--- src/rtl/uart_rx_byte_pkg.sv ---
// Shared types and constants for the byte-wide UART receiver.
// Holds the FSM state encoding, data width and the bit-period helper.
package uart_rx_byte_pkg;

    localparam int DATA_BITS  = 8;
    localparam int BAUD_CNT_W = 16;

    typedef enum logic [2:0] {
        ST_WAIT_IDLE = 3'd0,
        ST_IDLE      = 3'd1,
        ST_START     = 3'd2,
        ST_DATA      = 3'd3,
        ST_PARITY    = 3'd4,
        ST_STOP      = 3'd5
    } rx_state_t;

    function automatic int clks_per_bit(input int clk_freq, input int baud);
        return clk_freq / baud;
    endfunction

endpackage

--- src/rtl/uart_baud_cnt.sv ---
// Bit-period timer for the UART receiver: free-running 16-bit counter
// with half-bit and full-bit ticks, restarted from zero by clear.
module uart_baud_cnt
    import uart_rx_byte_pkg::*;
#(
    parameter int CLKS_PER_BIT = 5208
) (
    input  logic clk,
    input  logic rst_n,
    input  logic clear,
    output logic half_tick,
    output logic full_tick
);

    localparam logic [BAUD_CNT_W-1:0] HALF_TC = BAUD_CNT_W'(CLKS_PER_BIT / 2 - 1);
    localparam logic [BAUD_CNT_W-1:0] FULL_TC = BAUD_CNT_W'(CLKS_PER_BIT - 1);

    logic [BAUD_CNT_W-1:0] cnt;

    always_ff @(posedge clk) begin
        if (!rst_n || clear) begin
            cnt <= '0;
        end else if (cnt == FULL_TC) begin
            cnt <= '0;
        end else begin
            cnt <= cnt + 1'b1;
        end
    end

    assign half_tick = (cnt == HALF_TC);
    assign full_tick = (cnt == FULL_TC);

endmodule

--- src/rtl/uart_rx_byte.sv ---
// 8N1 UART receiver with mid-bit sampling, framing check and bad-byte suppression.
// Optional parity (8E1/8O1) is built in when UART_RX_PARITY_EN is defined.
//
//  state     | meaning
//  ----------+-----------------------------------------------------------
//  WAIT_IDLE | line must read high for one full bit period before arming
//  IDLE      | armed, waiting for a falling edge on the synchronized line
//  START     | confirm start bit at its midpoint, reject short glitches
//  DATA      | sample 8 data bits, LSB first, one bit period apart
//  PARITY    | sample and check the parity bit (parity build only)
//  STOP      | sample stop bit, publish byte or flag the error
module uart_rx_byte
    import uart_rx_byte_pkg::*;
#(
    parameter int CLK_FREQ = 50_000_000,
    parameter int BAUD     = 9600
`ifdef UART_RX_PARITY_EN
    ,
    parameter bit PARITY_ODD = 1'b0
`endif
) (
    input  logic       clk,
    input  logic       rst_n,
    input  logic       rxd,
    output logic [7:0] rx_data,
    output logic       rx_valid,
    output logic       frame_err,
    output logic       parity_err,
    output logic       rx_busy
);

    localparam int CLKS_PER_BIT = clks_per_bit(CLK_FREQ, BAUD);
    localparam logic [2:0] LAST_BIT = 3'(DATA_BITS - 1);

    rx_state_t            state;
    logic                 rxd_meta;
    logic                 rxd_s;
    logic                 rxd_s_d;
    logic                 rxd_fall;
    logic [2:0]           bit_cnt;
    logic [DATA_BITS-1:0] shift;
    logic                 baud_clear;
    logic                 half_tick;
    logic                 full_tick;
`ifdef UART_RX_PARITY_EN
    logic                 parity_bad;
`endif

    always_ff @(posedge clk) begin
        if (!rst_n) begin
            rxd_meta <= 1'b1;
            rxd_s    <= 1'b1;
            rxd_s_d  <= 1'b1;
        end else begin
            rxd_meta <= rxd;
            rxd_s    <= rxd_meta;
            rxd_s_d  <= rxd_s;
        end
    end

    assign rxd_fall = rxd_s_d & ~rxd_s;

    // The timer is re-zeroed at the start edge and again at the start midpoint,
    // so every later full tick lands in the middle of a bit.
    always_comb begin
        baud_clear = 1'b0;
        case (state)
            ST_WAIT_IDLE: baud_clear = ~rxd_s;
            ST_IDLE:      baud_clear = 1'b1;
            ST_START:     baud_clear = half_tick;
            default:      baud_clear = 1'b0;
        endcase
    end

    uart_baud_cnt #(
        .CLKS_PER_BIT(CLKS_PER_BIT)
    ) u_baud_cnt (
        .clk       (clk),
        .rst_n     (rst_n),
        .clear     (baud_clear),
        .half_tick (half_tick),
        .full_tick (full_tick)
    );

    always_ff @(posedge clk) begin
        if (!rst_n) begin
            state     <= ST_WAIT_IDLE;
            bit_cnt   <= '0;
            shift     <= '0;
            rx_data   <= 8'h00;
            rx_valid  <= 1'b0;
            frame_err <= 1'b0;
            rx_busy   <= 1'b0;
`ifdef UART_RX_PARITY_EN
            parity_err <= 1'b0;
            parity_bad <= 1'b0;
`endif
        end else begin
            rx_valid  <= 1'b0;
            frame_err <= 1'b0;
`ifdef UART_RX_PARITY_EN
            parity_err <= 1'b0;
`endif
            case (state)
                ST_WAIT_IDLE: begin
                    if (rxd_s && full_tick) begin
                        state <= ST_IDLE;
                    end
                end
                ST_IDLE: begin
                    if (rxd_fall) begin
                        state <= ST_START;
                    end
                end
                ST_START: begin
                    if (half_tick) begin
                        if (!rxd_s) begin
                            state   <= ST_DATA;
                            rx_busy <= 1'b1;
                            bit_cnt <= '0;
                        end else begin
                            state <= ST_IDLE;
                        end
                    end
                end
                ST_DATA: begin
                    if (full_tick) begin
                        shift <= {rxd_s, shift[DATA_BITS-1:1]};
                        if (bit_cnt == LAST_BIT) begin
                            bit_cnt <= '0;
`ifdef UART_RX_PARITY_EN
                            state <= ST_PARITY;
`else
                            state <= ST_STOP;
`endif
                        end else begin
                            bit_cnt <= bit_cnt + 1'b1;
                        end
                    end
                end
`ifdef UART_RX_PARITY_EN
                ST_PARITY: begin
                    if (full_tick) begin
                        parity_bad <= rxd_s ^ (^shift) ^ PARITY_ODD;
                        state      <= ST_STOP;
                    end
                end
`endif
                ST_STOP: begin
                    if (full_tick) begin
                        rx_busy <= 1'b0;
                        // A low stop bit may be a break; re-qualify the idle line first.
                        if (!rxd_s) begin
                            frame_err <= 1'b1;
                            state     <= ST_WAIT_IDLE;
`ifdef UART_RX_PARITY_EN
                        end else if (parity_bad) begin
                            parity_err <= 1'b1;
                            state      <= ST_IDLE;
`endif
                        end else begin
                            rx_data  <= shift;
                            rx_valid <= 1'b1;
                            state    <= ST_IDLE;
                        end
                    end
                end
                default: state <= ST_WAIT_IDLE;
            endcase
        end
    end

`ifndef UART_RX_PARITY_EN
    assign parity_err = 1'b0;
`endif

endmodule
--- config.mk ---
export PLATFORM = ihp-sg13g2
export DESIGN_NAME = uart_rx_byte
export DESIGN_NICKNAME = d
export VERILOG_FILES = /design/src/rtl/uart_rx_byte_pkg.sv /design/src/rtl/uart_baud_cnt.sv /design/src/rtl/uart_rx_byte.sv
export SDC_FILE = /design/constraint.sdc
export NUM_CORES = 1
export LEC_CHECK = 0
export BUFFER_PORTS_ARGS = -buffer_cell sg13g2_buf_2
export CAP_MARGIN = 10
export CORE_MARGIN = 20
export CORE_UTILIZATION = 64
export DETAILED_ROUTE_END_ITERATION = 10
export HOLD_SLACK_MARGIN = 0.02
export PLACE_DENSITY = 0.85
export SETUP_SLACK_MARGIN = 0.02
export SKIP_CTS_REPAIR_TIMING = 1
export SLEW_MARGIN = 20
export SYNTH_ARGS = -nofsm -noshare
export SYNTH_HDL_FRONTEND = slang
export SYNTH_SLANG_ARGS = --single-unit
--- constraint.sdc ---
create_clock -name clk -period 4 [get_ports clk]
set_input_delay 0.4 -clock clk [delete_from_list [all_inputs] [get_ports clk]]
set_output_delay 0.4 -clock clk [all_outputs]
set_load 0.005 [all_outputs]
Word-level counts from Yosys, hierarchy flattened. Cells that the tools add are included.

Bits in registers: 44. Input port bits: 3. Output and inout bits: 12. Word-level logic and storage cells: 63.

Add/sub/neg operators: 2. Eq/ne operators: 14. Muxes and demuxes: 21. Bitwise gates (word level): 2. Reductions and logical operators: 13.

Operators with widths (number): $mux W3 (10); $add A16 B1 Y16 const B (1); $eq A16 B12 Y1 const B (1); $eq A16 B13 Y1 const B (1); $pmux W3 S5 (1); $ne A2 B2 Y1 const B (7); $reduce_and A4 Y1 (2); $eq A3 B2 Y1 const B (2); $eq A3 B3 Y1 const B (2); $mux W1 (6); $pmux W3 S2 (1); $reduce_and A3 Y1 (2); $reduce_and A6 Y1 (1); $reduce_bool A2 Y1 (2); $add A3 B1 Y3 const B (1); $eq A3 B1 Y1 const B (1); $logic_not A3 Y1 (1); $pmux W1 S3 (1); $mux W2 (1); $pmux W1 S2 (1); $reduce_and A2 Y1 (1); $reduce_or A2 Y1 (1); $and A1 B1 Y1 (1); $logic_and A1 B1 Y1 (1); other kinds (3) (3).

Depth between registers and ports, before layout.
Depth after elaboration: 4. Depth in mapped cells: 7. Mapped depth without buffers: 6.

Hierarchy. A second synthesis with hierarchy kept.

Cells, all modules: 228. Area total of the unflattened synthesis: 4044.2 sq um.

Modules (own cells, without submodules): uart_rx_byte (instances 1, cells an instance 137, area an instance 2478.4 sq um, seq. area each 1371.7 sq um); uart_baud_cnt (instances 1, cells an instance 91, area an instance 1565.8 sq um, seq. area each 783.8 sq um).

Worst setup path before layout. Ideal clock, no wire load.

Kind: flip-flop to flip-flop. Start: reg u_baud_cnt.cnt[8]. End: reg state[0]. Setup time: 126 ps. Data arrival time: 1142 ps. Required time: 3874 ps. Slack: 2732 ps. Stages on the path, launching flop included: 7. Path buffers: 0. Period minus slack after synthesis: 1268 ps. Cells stage by stage: dfrbpq_1 or2_1 nor4_2 nand3_1 a221oi_1 mux2_1 a21oi_1.

Longest elaborated chain between the ends: 4. Elaborated cells between the ends (all ways): 8. Classes of those cells: eq/ne (6); reduce/logical (2).

RTL lines: start: declaration (RTL line uart_baud_cnt.sv:18) `logic [BAUD_CNT_W-1:0] cnt;`; start signal: assignment (RTL line uart_baud_cnt.sv:26) `cnt <= cnt + 1'b1;`; $eq A16 B13 Y1 (RTL line uart_baud_cnt.sv:31) `assign full_tick = (cnt == FULL_TC);`; $logic_and A1 B1 Y1 (RTL line uart_rx_byte.sv:106) `if (rxd_s && full_tick) begin`; $ne A2 B2 Y1 (no line); $reduce_and A6 Y1 (no line) (*); end signal: assignment (RTL line uart_rx_byte.sv:107) `state <= ST_IDLE;`; end signal: assignment (RTL line uart_rx_byte.sv:112) `state <= ST_START;`; end signal: assignment (RTL line uart_rx_byte.sv:118) `state <= ST_DATA;`; end: declaration (RTL line uart_rx_byte.sv:35) `rx_state_t state;`.

Every way passes the cells marked *; elsewhere a longest branch is shown, timed or not. A chain may end at the register's enable or synchronous reset.

Worst setup path in the final report. Ends and elaborated chain as after synthesis.

==> impl_metrics.toml <==
[setup_path]
critical_path.max_fanout = 6
end_kind = "flip-flop"
slowest_stage = "a221oi_1"
reg2reg_to = "state[0]"
arrival_ps = 1650
crit_path_start = "u_baud_cnt.cnt[8]"
r2r-start = "u_baud_cnt.cnt[8]"
path_class = "reg -> reg"
reg2reg_slack_ps = 2460
startpoint_type = "flip-flop"
cpPeakStageDelay_ps = 330
required_ps = 4100
crit_cells = 6
cp.buffers_inverters = 0
endpoint = "state[0]"
ff2ff_path_depth = 6
path_delay_family = "simple AND/OR/NAND/NOR gates"
crit_chain = "or2_1, nor4_2, nand3_1, a221oi_1, mux2_1, a21oi_1"

[timing]
skew_ps = 6.271
finalSetupViolCount = 0
setup_ws_ps = 2457
slew_viol_final = 0
drv_fanout = 0
min_period_ps = 1543
slew_headroom = 0.8574
clock.fmax_mhz = 648.2
post-route-period-util = 0.3857
hold_violations = 0
setup-tns-final_ps = 0
grt_setup_unrepaired = "no"
tightest_slew_ps = 357.6

[power_and_ir_drop]
leakage_uw = 0.1067
ir_drop_mv = 1.201
p_per_area_nw_per_um2 = 198.0
power_uw = 891.8

[floorplan]
die_area_um2 = 14010
core_area_um2 = 5879
rows = 20
tap_cells = 0
die_w_um = 118.4
boundaryPins = 15
start_util = 0.6685
dieHeight_um = 118.4

[yosys]
synth-seq-area-share = 0.5485
synth.area.mux_share = 0.009234
synth_compound_area_frac = 0.09695
synth-seq-cells = 44
synth.distinct_cells = 27
synth_area_um2 = 3930
synth_area_per_cell_um2 = 16.79
yosys.area_share.simple = 0.2516
yosysWarningCount = 1
synth_comb_area_leader = "simple AND/OR/NAND/NOR gates"
yosys.area_share.xor_xnor = 0.06279
syn_inst = 234

[final_layout]
instances_no_fill = 302
area_growth_pct = 14.59
nets = 303
antennaDiodeCount = 0
regArea_um2 = 2156
fin_area_um2 = 4503
drive_gt1_frac = 0.07947
multi_input_area_um2 = 1653
n_fill_cell = 247

[clock_tree]
cts_made_buffers = 9
clk_path_buf_depth = 2
htree_levels = 3
tritoncts = "built"
clk_latency_ps = 230
clock_sink_count = 44
clk_pin_slew_worst_paths_ps = 40
cts_root_buffer = "buf_4"

[grt]
grt_max_degree = 9
grt_antenna_before_repair = 0
track_usage = 0.06155
grt_pass1_vias = 1684
grt_pass1_wl_um = 9691
grt_overflow = 0

[drt]
drc_errors = 0
vias = 1676
wl_um = 5769
wl_per_cell_um = 19.10
ant_nets = 0
dr.pass1.iters = 4
drt_iter0_drc = 69
viasPerCell = 5.550

[run]
maxCapViolations = 0

[placed_design]
gp_congestion = 0.4801
dp_hpwl_um = 4408
dpl.cell_count = 289
dpl_worst_slack_ps = 2489
placed_cell_area_um2 = 4351
io_buffers = 13

[status]
outcome = "finished clean"

[hold_path]
hp-class = "reg -> reg"
[cells in the mapped netlist, drive strengths merged]
cell type | n | area [µm²]
a21o | 1 | 12.70
a21oi | 24 | 217.7
a221oi | 1 | 14.52
and2 | 4 | 36.29
and3 | 2 | 25.40
and4 | 3 | 43.55
buf | 10 | 74.39
dfrbpq | 44 | 2156
inv | 6 | 32.66
mux2 | 2 | 36.29
nand2 | 28 | 203.2
nand2b | 13 | 117.9
nand3 | 9 | 81.65
nand3b | 2 | 25.40
nand4 | 7 | 76.20
nor2 | 27 | 196.0
nor2b | 5 | 45.36
nor3 | 5 | 45.36
nor4 | 4 | 65.32
o21ai | 15 | 136.1
or2 | 3 | 27.22
tiehi | 1 | 7.258
tielo | 1 | 7.258
xnor2 | 9 | 130.6
xor2 | 8 | 116.1
[per-stage QoR]
step | utilization | hold WS [ps]
6_report | 0.7660 | 269.1
5_1_grt | 0.7660 | 281.2
4_1_cts | 0.7660 | 271.9
3_5_place_dp | 0.7401 | 260.0
3_3_place_gp | 0.7401 | 254.6
2_1_floorplan | - | 251.7
[cell usage in the layout (no fill, tap or decap), types with 3 or more instances in the layout]
| cell | instances |
|---|---|
| dfrbpq_1 | 44 |
| tiehi | 44 |
| nand2_1 | 28 |
| nor2_1 | 27 |
| a21oi_1 | 24 |
| o21ai_1 | 15 |
| nand2b_1 | 13 |
| buf_2 | 13 |
| inv_1 | 10 |
| nand3_1 | 9 |
| xnor2_1 | 9 |
| buf_4 | 9 |
| buf_1 | 9 |
| xor2_1 | 8 |
| nand4_1 | 7 |
| nor2b_1 | 5 |
| nor3_1 | 5 |
| and2_1 | 4 |
| or2_1 | 3 |
| and4_1 | 3 |
[flip-flops by register name (all words and copies together) (netlist names), 3 cells and up]
register	cells
rx_data	8
shift	8
state	3
u_baud_cnt.cnt	16
bit_cnt	3
[layout make-up]
cell class                 count  area share
clock buffer                   9     0.02901
clock inverter                 4    0.004835
inverter                       6    0.007252
multi-input combinational    172      0.3670
sequential                    44      0.4786
tie                           45     0.07252
timing repair buffer          22     0.04069
[report_power, final]
part | total (µW) | internal [µW] | switching [µW]
Clock | 182 | 85.7 | 96.0
Sequential | 630 | 612 | 17.5
Combinational | 80.2 | 35.7 | 44.4
Total | 892 | 734 | 158
[metal layers]
metal | vias up | track usage | routed length [µm]
Metal1 | 907 | - | -
Metal2 | 747 | 0.1568 | 3118
Metal3 | 22 | 0.09701 | 2535
Metal4 | 0 | 0 | 115
Metal5 | - | 0 | 0
[cells by family (layout without fill, tap and decap cells)]
logic type,after synthesis,in the layout
buf+inv,16,41
simple gates,112,112
mux,2,2
compound gates,41,41
flops,44,44
other cells,2,45
xor+xnor,17,17
[worst min-delay path by stage]
stage	slack (ps)	startpoint	end	depth (start not counted)
floorplan	250	rxd_meta	rxd_s	1
global placement	250	rxd_meta	rxd_s	1
detailed placement	260	rxd_meta	rxd_s	1
CTS	270	rxd_meta	rxd_s	1
global route	280	rxd_meta	rxd_s	1
finish	270	rxd_meta	rxd_s	1
Power figures use the tool's default switching activity.
